`src/rtl/outputs_drain_if.sv`:
```
// Bus between the matrix-output drain and its producer/consumer.
// Handshake rules for every signal on this bus:
//   - row writes: a row is taken on a rising edge where wr_en=1 and wr_ready=1;
//     wr_en while wr_ready=0 is dropped and flagged on overflow for one cycle.
//   - stream: an element moves on a rising edge where out_valid=1 and out_ready=1;
//     while out_valid=1 and out_ready=0, out_data and out_last are held stable.
// state_dbg mirrors the FSM state (0 = FILL, 1 = DRAIN) so checkers can bind to it.
interface outputs_drain_if #(
    parameter int MATRIX_SIZE = 2,
    parameter int DATA_WIDTH  = 16
);
    logic signed [DATA_WIDTH-1:0] input_data [MATRIX_SIZE];
    logic                         wr_en;
    logic                         wr_ready;
    logic                         transpose;
    logic signed [DATA_WIDTH-1:0] out_data;
    logic                         out_valid;
    logic                         out_ready;
    logic                         out_last;
    logic                         overflow;
    logic                         state_dbg;

    // Producer/consumer side (testbench or upstream logic)
    modport master (
        output input_data, wr_en, transpose, out_ready,
        input  wr_ready, out_data, out_valid, out_last, overflow, state_dbg
    );

    // Drain block side
    modport slave (
        input  input_data, wr_en, transpose, out_ready,
        output wr_ready, out_data, out_valid, out_last, overflow, state_dbg
    );
endinterface

```
`src/rtl/outputs_drain.sv`:
```
// Collects an N x N result matrix one row at a time, then streams it out
// element by element in row-major or column-major order.
module outputs_drain #(
    parameter int MATRIX_SIZE = 2,
    parameter int DATA_WIDTH  = 16
) (
    input  logic           clk,
    input  logic           rstn,
    outputs_drain_if.slave bus
);
    localparam int N  = MATRIX_SIZE;
    localparam int IW = $clog2(N);
    localparam logic [IW-1:0] LAST = IW'(N - 1);

    typedef enum logic {
        FILL  = 1'b0,
        DRAIN = 1'b1
    } state_t;

    state_t                       state_q, state_d;
    logic [IW-1:0]                row_cnt_q, row_cnt_d;
    logic [IW-1:0]                r_q, r_d;
    logic [IW-1:0]                c_q, c_d;
    logic                         flag_q, flag_d;
    logic                         overflow_q, overflow_d;
    logic signed [DATA_WIDTH-1:0] mem_q [N][N];
    logic signed [DATA_WIDTH-1:0] mem_d [N][N];

    logic out_valid;
    logic out_last;
    logic xfer;

    // [N-1][N-1] is the final element in both drain orders
    assign out_valid     = (state_q == DRAIN);
    assign out_last      = out_valid && (r_q == LAST) && (c_q == LAST);
    assign xfer          = out_valid && bus.out_ready;

    assign bus.wr_ready  = (state_q == FILL);
    assign bus.out_valid = out_valid;
    assign bus.out_last  = out_last;
    assign bus.out_data  = out_valid ? mem_q[r_q][c_q] : '0;
    assign bus.overflow  = overflow_q;
    assign bus.state_dbg = (state_q == DRAIN);

    // Next-state logic: row capture in FILL, index walk in DRAIN
    always_comb begin
        state_d    = state_q;
        row_cnt_d  = row_cnt_q;
        r_d        = r_q;
        c_d        = c_q;
        flag_d     = flag_q;
        overflow_d = 1'b0;
        mem_d      = mem_q;
        case (state_q)
            FILL: begin
                if (bus.wr_en) begin
                    mem_d[row_cnt_q] = bus.input_data;
                    if (row_cnt_q == LAST) begin
                        // Drain order is frozen here so later transpose
                        // changes cannot disturb the held matrix
                        row_cnt_d = '0;
                        flag_d    = bus.transpose;
                        state_d   = DRAIN;
                    end else begin
                        row_cnt_d = row_cnt_q + 1'b1;
                    end
                end
            end
            DRAIN: begin
                // Writes here are dropped; storage is untouched
                overflow_d = bus.wr_en;
                if (xfer) begin
                    if (out_last) begin
                        r_d     = '0;
                        c_d     = '0;
                        state_d = FILL;
                    end else if (!flag_q) begin
                        if (c_q == LAST) begin
                            c_d = '0;
                            r_d = r_q + 1'b1;
                        end else begin
                            c_d = c_q + 1'b1;
                        end
                    end else begin
                        if (r_q == LAST) begin
                            r_d = '0;
                            c_d = c_q + 1'b1;
                        end else begin
                            r_d = r_q + 1'b1;
                        end
                    end
                end
            end
            default: state_d = FILL;
        endcase
    end

    // State and storage registers with synchronous active-low reset
    always_ff @(posedge clk) begin
        if (!rstn) begin
            state_q    <= FILL;
            row_cnt_q  <= '0;
            r_q        <= '0;
            c_q        <= '0;
            flag_q     <= 1'b0;
            overflow_q <= 1'b0;
            mem_q      <= '{default: '0};
        end else begin
            state_q    <= state_d;
            row_cnt_q  <= row_cnt_d;
            r_q        <= r_d;
            c_q        <= c_d;
            flag_q     <= flag_d;
            overflow_q <= overflow_d;
            mem_q      <= mem_d;
        end
    end
endmodule

```
`src/flat_wrapper.sv`:
```
// flat-port wrapper written by rule: the top's interface ports become plain ports
module outputs_drain_flat 
#(
    parameter int MATRIX_SIZE = 2,
    parameter int DATA_WIDTH  = 16
)
  (clk, rstn, bus_input_data, bus_wr_en, bus_transpose, bus_out_ready, bus_wr_ready, bus_out_data, bus_out_valid, bus_out_last, bus_overflow, bus_state_dbg);
  outputs_drain_if #(.MATRIX_SIZE(MATRIX_SIZE), .DATA_WIDTH(DATA_WIDTH)) bus_i ();
  input  logic clk;
  input  logic rstn;
  input wire logic [$bits(bus_i.input_data)-1:0] bus_input_data;
  input wire logic [$bits(bus_i.wr_en)-1:0] bus_wr_en;
  input wire logic [$bits(bus_i.transpose)-1:0] bus_transpose;
  input wire logic [$bits(bus_i.out_ready)-1:0] bus_out_ready;
  output wire logic [$bits(bus_i.wr_ready)-1:0] bus_wr_ready;
  output wire logic [$bits(bus_i.out_data)-1:0] bus_out_data;
  output wire logic [$bits(bus_i.out_valid)-1:0] bus_out_valid;
  output wire logic [$bits(bus_i.out_last)-1:0] bus_out_last;
  output wire logic [$bits(bus_i.overflow)-1:0] bus_overflow;
  output wire logic [$bits(bus_i.state_dbg)-1:0] bus_state_dbg;
  assign bus_i.input_data = {>>{bus_input_data}};
  assign bus_i.wr_en = bus_wr_en;
  assign bus_i.transpose = bus_transpose;
  assign bus_i.out_ready = bus_out_ready;
  assign bus_wr_ready = bus_i.wr_ready;
  assign bus_out_data = bus_i.out_data;
  assign bus_out_valid = bus_i.out_valid;
  assign bus_out_last = bus_i.out_last;
  assign bus_overflow = bus_i.overflow;
  assign bus_state_dbg = bus_i.state_dbg;
  outputs_drain #(.MATRIX_SIZE(MATRIX_SIZE), .DATA_WIDTH(DATA_WIDTH)) u_core (.clk(clk), .rstn(rstn), .bus(bus_i));
endmodule
```
`config.mk`:
```
export PLATFORM = asap7
export DESIGN_NAME = outputs_drain_flat
export DESIGN_NICKNAME = d
export VERILOG_FILES = /design/src/rtl/outputs_drain_if.sv /design/src/rtl/outputs_drain.sv /design/src/flat_wrapper.sv
export SDC_FILE = /design/constraint.sdc
export NUM_CORES = 1
export LEC_CHECK = 0
export ABC_CLOCK_PERIOD_IN_PS = 1090
export BUFFER_PORTS_ARGS = -buffer_cell BUFx2_ASAP7_75t_R
export CAP_MARGIN = 20
export CORE_MARGIN = 3
export CORE_UTILIZATION = 35
export CORNER = WC
export CTS_CLUSTER_SIZE = 25
export DETAILED_ROUTE_END_ITERATION = 10
export SLEW_MARGIN = 20
export SYNTH_ARGS = -nofsm -noshare
export SYNTH_HDL_FRONTEND = slang
export SYNTH_SLANG_ARGS = --single-unit
```
`constraint.sdc`:
```
# times in ps, capacitances in fF
create_clock -name clk -period 1090 [get_ports clk]
set_input_delay 327 -clock clk [delete_from_list [all_inputs] [get_ports clk]]
set_output_delay 327 -clock clk [all_outputs]
set_load 1 [all_outputs]
```
`asap7_excerpts/config.mk`:
```
# From asap7/config.mk (excerpt)
# The design's config.mk overrides what is set with ?=.
export DONT_USE_CELLS          = *x1p*_ASAP7* *xp*_ASAP7*
export DONT_USE_CELLS          += SDF* ICG*
export MIN_ROUTING_LAYER       ?= M2
export MIN_CLK_ROUTING_LAYER   ?= M4
export MAX_ROUTING_LAYER       ?= M7
```
`asap7_excerpts/tech.lef`:
```
# From asap7/lef/asap7_tech_1x_201209.lef (excerpt)
LAYER M2
  TYPE ROUTING ;
  DIRECTION HORIZONTAL ;
  WIDTH 0.018 ;
  PITCH 0.045 0.036 ;
END M2
LAYER M3
  TYPE ROUTING ;
  DIRECTION VERTICAL ;
  PITCH 0.036 ;
  WIDTH 0.018 ;
END M3
LAYER M4
  TYPE ROUTING ;
  DIRECTION HORIZONTAL ;
  PITCH 0.048 ;
  WIDTH 0.024 ;
END M4
LAYER M5
  TYPE ROUTING ;
  DIRECTION VERTICAL ;
  PITCH 0.048 ;
  WIDTH 0.024 ;
END M5
LAYER M6
  TYPE ROUTING ;
  DIRECTION HORIZONTAL ;
  PITCH 0.064 ;
  WIDTH 0.032 ;
END M6
LAYER M7
  TYPE ROUTING ;
  DIRECTION VERTICAL ;
  PITCH 0.064 ;
  WIDTH 0.032 ;
  TYPE ROUTING ;
  DIRECTION VERTICAL ;
END M7
# From asap7/lef/asap7sc7p5t_28_R_1x_220121a.lef (excerpt)
SITE asap7sc7p5t
  CLASS CORE ;
  SIZE 0.054 BY 0.270 ;
END asap7sc7p5t
```
`asap7_excerpts/setRC.tcl`:
```
# From asap7/setRC.tcl (excerpt)
# kohm/um and fF/um, for estimates until the routed wires are extracted.
set_layer_rc -layer M2 -resistance 4.62311E-02 -capacitance 1.84542E-01
set_layer_rc -layer M3 -resistance 3.63251E-02 -capacitance 1.53955E-01
set_layer_rc -layer M4 -resistance 2.03083E-02 -capacitance 1.89434E-01
set_layer_rc -layer M5 -resistance 1.93005E-02 -capacitance 1.71593E-01
set_layer_rc -layer M6 -resistance 1.18619E-02 -capacitance 1.76146E-01
set_layer_rc -layer M7 -resistance 1.25311E-02 -capacitance 1.47030E-01
set_wire_rc -signal -resistance 3.23151E-02 -capacitance 1.73323E-01
set_wire_rc -clock -resistance 5.13971E-02 -capacitance 1.44549E-01
```
`asap7_excerpts/cells.lib`:
```
/* An excerpt, not the whole library; the values are those that the flow read. Cells: for some kinds
   of gate, the type with the most total area after synthesis (run 1). It also covers part of the
   worst setup path after synthesis (run 1). Delay tables are given for some arcs of that path, cut
   to the rows and columns near its slews and loads. Where several tables fit an arc's edges, the
   slowest sets its delay; tables that set no delay on this path are left out. Units and nominal
   conditions, the same in each file, are given once. Everything else is left out. */
/* asap7/lib/NLDM/asap7sc7p5t_AO_RVT_SS_nldm_211120.lib.gz */
library (asap7sc7p5t_AO_RVT_SS_nldm_211120) {
  delay_model : table_lookup;
  capacitive_load_unit (1,ff);
  leakage_power_unit : "1pW";
  time_unit : "1ps";
  voltage_unit : "1V";
  input_threshold_pct_fall : 50;
  input_threshold_pct_rise : 50;
  nom_temperature : 100;
  nom_voltage : 0.63;
  output_threshold_pct_fall : 50;
  output_threshold_pct_rise : 50;
  slew_lower_threshold_pct_fall : 10;
  slew_lower_threshold_pct_rise : 10;
  slew_upper_threshold_pct_fall : 90;
  slew_upper_threshold_pct_rise : 90;
  operating_conditions (PVT_0P63V_100C) {
    process : 1;
    temperature : 100;
    voltage : 0.63;
  }
  lu_table_template (delay_template_7x7_x1) {
    variable_1 : input_net_transition;
    variable_2 : total_output_net_capacitance;
  }
  cell (AO33x2_ASAP7_75t_R) {
    area : 0.1458;
    leakage_power () {
      value : 2544.54;
    }
    pin (Y) {
      direction : output;
      function : "(A1 * A2 * A3) + (B1 * B2 * B3)";
      timing () {
        related_pin : "A3";
        timing_sense : positive_unate;
        timing_type : combinational;
        when : "(A1 * A2 * B1 * B2 * !B3)";
        cell_fall (delay_template_7x7_x1) {
          index_1 ("10, 20, 40");
          index_2 ("1.44, 2.88");
          values ( \
            "64.4219, 71.0413", \
            "67.1486, 73.7626", \
            "72.1296, 78.7347" \
          );
        }
      }
    }
    pin (A1) {
      direction : input;
      capacitance : 0.457158;
    }
    pin (A2) {
      direction : input;
      capacitance : 0.395074;
    }
    pin (A3) {
      direction : input;
      capacitance : 0.428775;
    }
    pin (B1) {
      direction : input;
      capacitance : 0.49015;
    }
    pin (B2) {
      direction : input;
      capacitance : 0.432394;
    }
    pin (B3) {
      direction : input;
      capacitance : 0.453133;
    }
  }
}
/* asap7/lib/NLDM/asap7sc7p5t_INVBUF_RVT_SS_nldm_220122.lib.gz */
library (asap7sc7p5t_INVBUF_RVT_SS_nldm_211120) {
  lu_table_template (delay_template_7x7_x1) {
    variable_1 : input_net_transition;
    variable_2 : total_output_net_capacitance;
  }
  cell (BUFx2_ASAP7_75t_R) {
    area : 0.0729;
    pin (Y) {
      direction : output;
      function : "A";
      timing () {
        related_pin : "A";
        timing_sense : positive_unate;
        timing_type : combinational;
        cell_rise (delay_template_7x7_x1) {
          index_1 ("20, 40, 80, 160");
          index_2 ("5.76, 11.52");
          values ( \
            "44.8399, 63.53", \
            "51.6744, 70.2806", \
            "62.1418, 80.8792", \
            "76.5867, 95.437" \
          );
        }
      }
    }
    pin (A) {
      direction : input;
      capacitance : 0.5065;
    }
  }
  cell (BUFx3_ASAP7_75t_R) {
    area : 0.08748;
    leakage_power () {
      value : 2828.85;
    }
    pin (Y) {
      direction : output;
      function : "A";
    }
    pin (A) {
      direction : input;
      capacitance : 0.587707;
    }
  }
  cell (INVx1_ASAP7_75t_R) {
    area : 0.04374;
    pin (Y) {
      direction : output;
      function : "!A";
      timing () {
        related_pin : "A";
        timing_sense : negative_unate;
        timing_type : combinational;
        cell_rise (delay_template_7x7_x1) {
          index_1 ("20, 40");
          index_2 ("1.44, 2.88, 5.76");
          values ( \
            "20.0288, 29.3156, 47.7034", \
            "26.8262, 36.9058, 55.3468" \
          );
        }
      }
    }
    pin (A) {
      direction : input;
      capacitance : 0.578766;
    }
  }
}
/* asap7/lib/NLDM/asap7sc7p5t_OA_RVT_SS_nldm_211120.lib.gz */
library (asap7sc7p5t_OA_RVT_SS_nldm_211120) {
  cell (OA211x2_ASAP7_75t_R) {
    area : 0.11664;
    leakage_power () {
      value : 2244.72;
    }
    pin (Y) {
      direction : output;
      function : "(A1 * B * C) + (A2 * B * C)";
    }
    pin (A1) {
      direction : input;
      capacitance : 0.452518;
    }
    pin (A2) {
      direction : input;
      capacitance : 0.481403;
    }
    pin (B) {
      direction : input;
      capacitance : 0.364942;
    }
    pin (C) {
      direction : input;
      capacitance : 0.375156;
    }
  }
}
/* asap7/lib/NLDM/asap7sc7p5t_SEQ_RVT_SS_nldm_220123.lib */
library (asap7sc7p5t_SEQ_RVT_SS_nldm_220123) {
  lu_table_template (delay_template_7x7) {
    variable_1 : input_net_transition;
    variable_2 : total_output_net_capacitance;
  }
  cell (DFFHQNx1_ASAP7_75t_R) {
    area : 0.2916;
    leakage_power () {
      value : 3148.24;
    }
    pin (QN) {
      direction : output;
      function : "IQN";
      timing () {
        related_pin : "CLK";
        timing_sense : non_unate;
        timing_type : rising_edge;
        cell_fall (delay_template_7x7) {
          index_1 ("5, 10");
          index_2 ("0.72, 1.44, 2.88");
          values ( \
            "68.9433, 77.2515, 90.3294", \
            "70.7562, 79.0601, 92.1511" \
          );
        }
      }
    }
    pin (CLK) {
      direction : input;
      capacitance : 0.446638;
    }
    pin (D) {
      direction : input;
      capacitance : 0.524726;
    }
    ff (IQN,IQNN) {
      clocked_on : "CLK";
      next_state : "!D";
    }
  }
}
/* asap7/lib/NLDM/asap7sc7p5t_SIMPLE_RVT_SS_nldm_211120.lib.gz */
library (asap7sc7p5t_SIMPLE_RVT_SS_nldm_211120) {
  cell (NAND2x1_ASAP7_75t_R) {
    area : 0.08748;
    leakage_power () {
      value : 1019.9;
    }
    pin (Y) {
      direction : output;
      function : "(!A) + (!B)";
    }
    pin (A) {
      direction : input;
      capacitance : 0.924899;
    }
    pin (B) {
      direction : input;
      capacitance : 0.924444;
    }
  }
}
```
; ---- Cells and area after synthesis (run 1), for the excerpt's cell types
[synth_cell_usage]
columns = cell, count, total_area_um2
row1 = DFFHQNx1, 70, 20.412
row2 = NAND2x1, 130, 11.372
row3 = OA211x2, 66, 7.698
row4 = BUFx3, 65, 5.686
row5 = AO33x2, 16, 2.333
row6 = BUFx2, 25, 1.822
row7 = INVx1, 6, 0.262
row8 = other types (11), 24, 2.829
row9 = all cells, 402, 52.415

; ---- Slew, load and delay along the worst setup path after synthesis (run 1)
; No wires, ideal clock.
[synth_path_start]
path_kind = register -> output
launch_clk_at_ps = 0.0
[synth_path_arcs]
columns = cell, pins, edges, input_slew_ps, output_load_fF, arc_delay_ps, t_out_ps
row1 = DFFHQNx1, CLK->QN, rise->fall, 0.0, 0.59, 65.6, 65.6
row2 = BUFx3, A->Y, fall->fall, 28.9, 6.57, 43.6, 109.2
row3 = INVx1, A->Y, fall->rise, 29.2, 3.85, 39.0, 148.2
row4 = BUFx2, A->Y, rise->rise, 60.1, 9.25, 68.2, 216.4
row5 = NAND2x1, A->Y, rise->fall, 71.2, 0.42, 20.1, 236.6
row6 = AO33x2, A3->Y, fall->fall, 17.4, 1.00, 64.4, 301.0
[synth_capture]
arrival_time_ps = 301.0
required_ps = 763.0
setup_slack_ps = 462.0

==> reports/qor.yml, run 1 <==
cts_tree: "done"
crit_type: "reg -> out"
wl_per_cell_um: 2.40
fillers: 696
clkPwrFrac_pct: 32.1
path_common_cell: "BUFx2"
r2r_slack_ps: 596
dp_cells: 457
synth_xor_area_share_pct: 0.612
synth_top_area_share_pct: 38.9
rsz0062_at_grt: "false"
rows: 44
core_um2: 145
slowest_stage: "DFFHQNx2"
final_common_cell: "NAND2x1"
crit_required_ps: 763
final_cell_mix: "NAND2x1, DFFHQNx1, OA211x2"
avgSynthCellArea_um2: 0.130
syn_nets: 439
num_vias: 3179
clk_pin_slew_ps: 32
r2r_cells: 5
clock-sinks: 70
dp_slack_ps: 266
grt_pass1_wl_mm: 1.69
min_from: "u_core.row_cnt_q"
p_leak_nw: 639
maxCapViolCount: 0
hold_ws_ps: 104
die_h_um: 18.2
clockRootBuffer: "BUFx4"
fmax_ghz: 1.08
cts_setup_buffers: 0
dieArea_um2: 333
cp_cell_sequence: "INVx2 > BUFx2 > NAND2x1 > AO33x2 > BUFx2"
htree_levels: 3
synth-seq-cells: 70
finalWorstSetupSlack_ps: 167
clockBufferDepth: 2
slew_headroom_pct: 31.3
syn_inst: 402
setup_viol_count_final: 0
ir_worst_vdd_mv: 0.633
slowest_delay_ps: 155
multi_input_area_um2: 23.0
fin_skew_ps: 5.28
synth-simple-area-share_pct: 23.4
grt_usage_pct: 4.17
portBuffers: 57
grt_max_degree: 49
die_width_um: 18.2
cp-end-kind: "output pin"
synth-adder-area-share_pct: 0
ctsResizeCount: 0
antenna_cells: 0
routed_wl_mm: 1.14
yosys-top-cells-area: "DFFHQNx1, NAND2x1, OA211x2"
whs_endpoint: "u_core.row_cnt_q"
cts_inserted_buffers: 9
drt_iter0_markers: 110
crit_fanout: 27
finalCritPeriodShare_pct: 84.7
yosysWarnings: 1
path_delay_family: "buffers and inverters"
timing.rr.end: "u_core.mem_q[10]"
intPower_mw: 0.101
synth_cell_types: 18
gp_congestion: 0.522
clock_latency_ps: 91
comb_power_share_pct: 15.6
switching_share_pct: 24.7
switchingPower_mw: 0.0335
drcViolationCount: 0
hold_class: "reg -> reg"
overflow: 0
pin_count: 58
tns_ps: 0
seq_area_frac_synth_pct: 38.9
tightest_slew_ps: 220
stdcell_count: 475
regArea_um2: 20.4
dp_hpwl_um: 833
drtAntennaViolNets: 0
synth_compound_area_share_pct: 19.9
num-nets-final: 419
synth_comb_area_leader: "simple AND/OR/NAND/NOR gates"
seqPwrFrac_pct: 52.3
status: "finished, final reports clean"
firstDrtPassIters: 5
min_period_ps: 923
finalHoldViolations: 0
crit_buf_inv: 3
hold_buffers: 0
r2r_start: "u_core.bus.out_valid"
p_per_area_mw_per_mm2: 2540
synth_top_area_cell: "DFFHQNx1"
layout-drive-gt1-share_pct: 44.7
via_per_inst: 6.69
maxSlewViolCount: 0
holdPathStages: 2
startpoint_type: "flip-flop"
grt_pass1_vias: 3044
crit_arrival_ps: 596
netlist_area_um2: 52.4
start_util_pct: 36.2
areaGrowthSynthToFinish_pct: 1.81
[kinds of logic (layout without fill, tap and decap cells)]
group                     count (synthesis)  count (layout)
xor gates and xnor gates                  2               2
AOI/OAI and AO/OA                        86              86
and+or+nand+nor                         140             140
buffers and inverters                   104              89
DFF                                      70              70
[synthesized netlist by cell type (all sizes together)]
library cell,instances
NOR2,2
OA211,66
XNOR2,2
INV,7
AO33,16
NAND2,130
AND2,3
AO21,2
DFFHQN,70
BUF,97
OR3,3
AND3,2
AOI21,2
[worst max path at each step]
stage	from	end	slack (ps)	depth (start not counted)
floorplan	u_core.r_q	bus_out_data[0]	462	5
global placement	u_core.r_q	bus_out_data[14]	270	5
detailed placement	u_core.r_q	bus_out_data[14]	266	5
CTS	u_core.r_q	bus_out_data[14]	162	5
global route	u_core.r_q	bus_out_data[14]	141	5
finish	u_core.r_q	bus_out_data[5]	167	5
[state kept, by name, indices dropped and copies added (netlist names)]
signal                flops
u_core.flag_q             1
u_core.bus.overflow       1
u_core.r_q                1
u_core.mem_q             64
u_core.row_cnt_q          1
u_core.c_q                1
u_core.bus.out_valid      1
[power groups by stage]
stage | Combinational, mW | Clock (mW) | Sequential [mW]
global placement | 0.0206 | 0 | 0.0732
global route | 0.0225 | 0.0461 | 0.0711
floorplan | 0.0239 | 0 | 0.0725
detailed placement | 0.0209 | 0 | 0.0731
CTS | 0.0211 | 0.0442 | 0.0709
finish | 0.0212 | 0.0435 | 0.0709
[layout make-up]
| class | count | area share (%) |
|---|---|---|
| tap | 88 | 4.81 |
| clock buffer | 16 | 3.44 |
| inverter | 7 | 0.656 |
| timing repair buffer | 66 | 9.67 |
| multi-input combinational | 228 | 43.1 |
| sequential | 70 | 38.3 |
[metal layers]
metal / routed length (um) / GRT usage [%]
M4: 164 / 3.38
M6: 0 / 0
M2: 451 / 8.64
M5: 78 / 2.42
M3: 444 / 6.41
M7: 0 / 0
[through the flow]
step | total power, mW | utilization [%] | instance area [um2]
after floorplan | 0.0964 | - | 52.4
after global placement | 0.0938 | 35.1 | 50.9
after detailed placement | 0.0940 | 35.4 | 51.3
after CTS | 0.136 | 36.6 | 53.1
after global routing | 0.140 | 36.8 | 53.4
final | 0.136 | 36.8 | 53.4
[worst register-to-register path, stage by stage, from the launching register on]
cell and delay [ps]:
DFFHQNx1 114, INVx3 35, OR3x2 111, BUFx3 125, NAND2x1 43, OA211x2 45
No activity file was read; power rests on OpenSTA's default activity.
==> run 2: changes to the inputs <==
ABC_CLOCK_PERIOD_IN_PS = 851   (was 1090)
clock period = 851 ps   (was 1090 ps; I/O delays follow)
==> reports/qor.yml, run 2 (synthesis results as in run 1) <==
status: "finished, final reports clean"  # unchanged
seqPwrFrac_pct: 54.0  # was 52.3%
setup_viol_count_final: 0  # unchanged
clock-sinks: 70  # unchanged
r2r_slack_ps: 398  # was 596 ps
clkPwrFrac_pct: 30.2  # was 32.1%
switchingPower_mw: 0.0419  # was 0.0335 mW
switching_share_pct: 25.0  # was 24.7%
regArea_um2: 20.4  # unchanged
fillers: 701  # was 696
fmax_ghz: 1.34
crit_type: "reg -> out"  # unchanged
rows: 44  # unchanged
grt_pass1_vias: 2923  # was 3044
portBuffers: 57  # unchanged
fin_skew_ps: 5.11  # was 5.28 ps
maxCapViolCount: 0  # unchanged
num-nets-final: 415  # was 419
crit_required_ps: 596  # was 763 ps
cts_setup_buffers: 0  # unchanged
largest_reg_flops: 64  # unchanged
die_h_um: 18.2  # unchanged
hold_buffers: 0  # unchanged
stdcell_area_um2: 52.6  # was 53.4 um2
core_um2: 145  # unchanged
comb_power_share_pct: 15.8  # was 15.6%
ctsResizeCount: 0  # unchanged
grt_util_m3_pct: 6.59  # was 6.41%
r2r_start: "u_core.bus.out_valid"  # unchanged
min_period_ps: 744
r2r_cells: 5  # unchanged
dieArea_um2: 333  # unchanged
firstDrtPassIters: 4  # was 5
slowest_stage: "DFFHQNx2"  # unchanged
pin_count: 58  # unchanged
cts_tree: "done"  # unchanged
tns_ps: 0  # unchanged
dpl-instance-area_um2: 51.0  # was 51.3 um2
clockBufferDepth: 2  # unchanged
finalCritPeriodShare_pct: 87.4
antenna_cells: 0  # unchanged
drt_iter0_markers: 54  # was 110
wl_m3_um: 449  # was 444 um
num_vias: 3264  # was 3179
p_per_area_mw_per_mm2: 3190  # was 2540 mW/mm2
path_delay_family: "buffers and inverters"  # unchanged
clk_pin_slew_ps: 32  # about the same
cts_inserted_buffers: 9  # unchanged
grt_usage_pct: 4.16  # was 4.17%
maxSlewViolCount: 0  # unchanged
min_from: "u_core.row_cnt_q"  # unchanged
slew_headroom_pct: 33.2  # was 31.3%
gr-usage-m2_pct: 8.95  # was 8.64%
crit_arrival_ps: 488  # was 596 ps
holdPathStages: 2  # unchanged
crit_fanout: 21  # was 27
overflow: 0  # unchanged
intPower_mw: 0.125  # was 0.101 mW
grt_pass1_wl_mm: 1.67  # was 1.69 mm
layout-drive-gt1-share_pct: 43.8  # was 44.7%
rsz0062_at_grt: "false"  # unchanged
routed_wl_mm: 1.15  # was 1.14 mm
clockRootBuffer: "BUFx4"  # unchanged
cp_cell_sequence: "INVx2 > BUFx3 > NAND2x1 > AO33x2 > BUFx2"  # was INVx2 > BUFx2 > NAND2x1 > AO33x2 > BUFx2
crit_buf_inv: 3  # unchanged
wl_m4_um: 141  # was 164 um
grt_max_degree: 61  # was 49
dp_hpwl_um: 815  # was 833 um
cp-end-kind: "output pin"  # unchanged
finalHoldViolations: 0  # unchanged
whs_endpoint: "u_core.row_cnt_q"  # unchanged
hold_class: "reg -> reg"  # unchanged
gp_congestion: 0.529  # was 0.522
hold_ws_ps: 105  # was 104 ps
wl_per_cell_um: 2.45  # was 2.40 um
htree_levels: 3  # unchanged
grt.m4_usage_pct: 2.81  # was 3.38%
tightest_slew_ps: 214  # was 220 ps
multi_input_area_um2: 23.0  # unchanged
grt.busiest_layer: "M2"  # unchanged
wl_m2_um: 468  # was 451 um
via_per_inst: 6.96  # was 6.69
p_leak_nw: 628  # was 639 nW
die_width_um: 18.2  # unchanged
top_register: "u_core.mem_q"  # unchanged
timing.rr.end: "u_core.mem_q[31]"  # was u_core.mem_q[10]
areaGrowthSynthToFinish_pct: 0.390  # was 1.81%
final_common_cell: "NAND2x1"  # unchanged
drtAntennaViolNets: 0  # unchanged
start_util_pct: 36.2  # unchanged
ir_worst_vdd_mv: 0.993  # was 0.633 mV
slowest_delay_ps: 99  # was 155 ps
clock_latency_ps: 89  # was 91 ps
startpoint_type: "flip-flop"  # unchanged
drcViolationCount: 0  # unchanged
final_cell_mix: "NAND2x1, DFFHQNx1, OA211x2"  # unchanged
p_total_mw: 0.168  # was 0.136 mW
## run 2: cell count changes in the layout (fill, tap and decap cells not counted)
cell / delta
BUFx24: -1
BUFx4f: -2
BUFx3: +1
BUFx2: -5
BUFx10: +1
## run 2: metrics by stage
step                      util (%)  setup WS (ps)  cells
after floorplan                  -            295    402
after global placement        35.2            211    455
after detailed placement      35.2            209    455
after CTS                     36.3            104    469
after global routing          36.3           83.6    469
final                         36.3            107    469
## run 2: power by group through the flow
stage | Clock, mW | Sequential, mW | Combinational [mW]
after floorplan | 0 | 0.0928 | 0.0305
final | 0.0507 | 0.0906 | 0.0265
after global placement | 0 | 0.0935 | 0.0263
after detailed placement | 0 | 0.0934 | 0.0264
after global routing | 0.0539 | 0.0910 | 0.0280
after CTS | 0.0517 | 0.0907 | 0.0266
## run 2: worst register-to-register path, stage delays in order (launching register included)
cell	delay, ps
DFFHQNx1	116
INVx3	35
OR3x2	106
BUFx6f	83
NAND2x1	50
OA211x2	43
## run 2: area by class of cell
cell class                 instances  share of cell area (%)
multi-input combinational        228                    43.8
sequential                        70                    38.8
timing repair buffer              62                    8.87
tap                               88                    4.88
clock buffer                      14                    3.02
inverter                           7                   0.665
## run 2: worst max path at each step
stage	start	endpoint	slack, ps	cells after the start
6_report	u_core.r_q	bus_out_data[0]	107	5
3_5_place_dp	u_core.r_q	bus_out_data[0]	209	5
4_1_cts	u_core.r_q	bus_out_data[0]	104	5
2_1_floorplan	u_core.r_q	bus_out_data[0]	295	5
5_1_grt	u_core.r_q	bus_out_data[15]	84	5
3_3_place_gp	u_core.r_q	bus_out_data[0]	211	5
## run 2: metal layers
layer	part of all wire (%)	vias to the layer above
M7	0	-
M6	0	0
M5	7.8	0
M4	12	36
M3	39	188
M2	41	1780
M1	-	1260
==> run 3: changes to the inputs <==
CELL_PAD_IN_SITES_DETAIL_PLACEMENT = 0   (was unset)
CELL_PAD_IN_SITES_GLOBAL_PLACEMENT = 1   (was unset)
PLACE_DENSITY_LB_ADDON = 0.1   (was unset)
==> reports/qor.yml, run 3 (synthesis results as in run 1) <==
status: "finished, final reports clean"  # unchanged
top_register: "u_core.mem_q"  # unchanged
setup_viol_count_final: 0  # unchanged
tns_ps: 0  # unchanged
drcViolationCount: 0  # unchanged
cp_cell_sequence: "INVx2 > BUFx3 > NAND2x1 > AO33x2 > BUFx2"  # unchanged
fmax_ghz: 1.31  # was 1.34 GHz
tightest_slew_ps: 204  # was 214 ps
r2r_slack_ps: 417  # was 398 ps
wl_m3_um: 496  # was 449 um
min_from: "u_core.row_cnt_q"  # unchanged
layout-drive-gt1-share_pct: 44.1  # was 43.8%
overflow: 0  # unchanged
maxCapViolCount: 0  # unchanged
grt_usage_pct: 4.36  # was 4.16%
routed_wl_mm: 1.20  # was 1.15 mm
core_um2: 145  # unchanged
num_vias: 3302  # was 3264
die_width_um: 18.2  # unchanged
start_util_pct: 36.2  # unchanged
drt_iter0_markers: 83  # was 54
pin_count: 58  # unchanged
maxSlewViolCount: 0  # unchanged
areaGrowthSynthToFinish_pct: 2.06  # was 0.390%
die_h_um: 18.2  # unchanged
clockBufferDepth: 2  # unchanged
largest_reg_flops: 64  # unchanged
rows: 44  # unchanged
final_core_util_pct: 36.9  # was 36.3%
stdcell_count: 471  # was 469
num-nets-final: 415  # unchanged
hold_ws_ps: 106  # was 105 ps
r2r_start: "u_core.r_q"  # was u_core.bus.out_valid
final_common_cell: "NAND2x1"  # unchanged
clock_latency_ps: 92  # was 89 ps
clock-sinks: 70  # unchanged
min_period_ps: 761  # was 744 ps
path_delay_family: "buffers and inverters"  # unchanged
firstDrtPassIters: 4  # unchanged
final_cell_mix: "NAND2x1, DFFHQNx1, OA211x2"  # unchanged
grt_pass1_vias: 3003  # was 2923
drtAntennaViolNets: 0  # unchanged
startpoint_type: "flip-flop"  # unchanged
crit_fanout: 21  # unchanged
cp-end-kind: "output pin"  # unchanged
slew_headroom_pct: 36.2  # was 33.2%
holdPathStages: 2  # unchanged
slowest_delay_ps: 100  # was 99 ps
ctsResizeCount: 0  # unchanged
wl_per_cell_um: 2.55  # was 2.45 um
via_per_inst: 7.01  # was 6.96
antenna_cells: 0  # unchanged
portBuffers: 57  # unchanged
dp_hpwl_um: 817  # was 815 um
whs_endpoint: "u_core.row_cnt_q"  # unchanged
crit_required_ps: 596  # about the same
grt_pass1_wl_mm: 1.74  # was 1.67 mm
p_per_area_mw_per_mm2: 3530  # was 3190 mW/mm2
cts_setup_buffers: 0  # unchanged
rsz0062_at_grt: "false"  # unchanged
timing.rr.end: "u_core.c_q"  # was u_core.mem_q[31]
finalHoldViolations: 0  # unchanged
ir_worst_vdd_mv: 1.02  # was 0.993 mV
wl_m4_um: 118  # was 141 um
hold_class: "reg -> reg"  # unchanged
fillers: 735  # was 701
dp_cells: 455  # unchanged
cts_tree: "done"  # unchanged
crit_buf_inv: 3  # unchanged
clk_pin_slew_ps: 35  # was 32 ps
finalCritPeriodShare_pct: 89.4  # was 87.4%
crit_type: "reg -> out"  # unchanged
hold_buffers: 0  # unchanged
crit_arrival_ps: 506  # was 488 ps
p_leak_nw: 648  # was 628 nW
r2r_cells: 5  # unchanged
dieArea_um2: 333  # unchanged
cts_inserted_buffers: 9  # unchanged
gp_congestion: 0.520  # was 0.529
htree_levels: 3  # unchanged
wl_m2_um: 496  # was 468 um
grt_max_degree: 68  # was 61
slowest_stage: "DFFHQNx2"  # unchanged
clockRootBuffer: "BUFx4"  # unchanged
fin_skew_ps: 5.38  # was 5.11 ps
run 3: per-stage QoR:
| step | total power [mW] | cell area, um2 | setup slack (ps) |
|---|---|---|---|
| after CTS | 0.190 | 53.5 | 92.8 |
| after global placement | 0.120 | 51.0 | 207 |
| final | 0.189 | 53.5 | 89.9 |
| after detailed placement | 0.120 | 51.0 | 201 |
| after global routing | 0.195 | 53.5 | 70.9 |
| after floorplan | 0.123 | 52.4 | 295 |
run 3: cell type report:
type	count	area, um2	area share (%)
sequential	70	20.4	38.2
clock buffer	14	2.32	4.33
tap	88	2.57	4.80
timing repair buffer	62	4.67	8.72
clock inverter	2	0.146	0.273
inverter	7	0.350	0.654
multi-input combinational	228	23.0	43.0
run 3: worst max path at each step:
| stage | from | to | cells past startpoint | slack (ps) |
|---|---|---|---|---|
| after floorplan | u_core.r_q | bus_out_data[0] | 5 | 295 |
| after global placement | u_core.r_q | bus_out_data[5] | 5 | 207 |
| after detailed placement | u_core.r_q | bus_out_data[5] | 5 | 201 |
| after CTS | u_core.r_q | bus_out_data[5] | 5 | 93 |
| after global routing | u_core.r_q | bus_out_data[5] | 5 | 71 |
| final | u_core.r_q | bus_out_data[4] | 5 | 90 |
run 3: where the power goes:
part,leakage [nW],internal [mW],switching [mW]
logic,410,0.0142,0.0122
registers,191,0.0851,0.00515
clock network,47.1,0.0434,0.0284
run 3: worst reg2reg max path, stage delays in order (launching register included):
cell	delay (ps)
DFFHQNx2	100
INVx2	86
BUFx3	98
OA211x2	64
XNOR2x2	53
AND2x2	29
run 3: routing by layer:
metal  part of all wire [%]  GRT usage (%)  vias to the layer above
M1                        -              -                     1262
M5                      7.5           2.62                        0
M4                      9.8           2.38                       42
M7                        0              0                        -
M6                        0              0                        0
M3                       41           7.15                      144
M2                       41           9.45                     1854
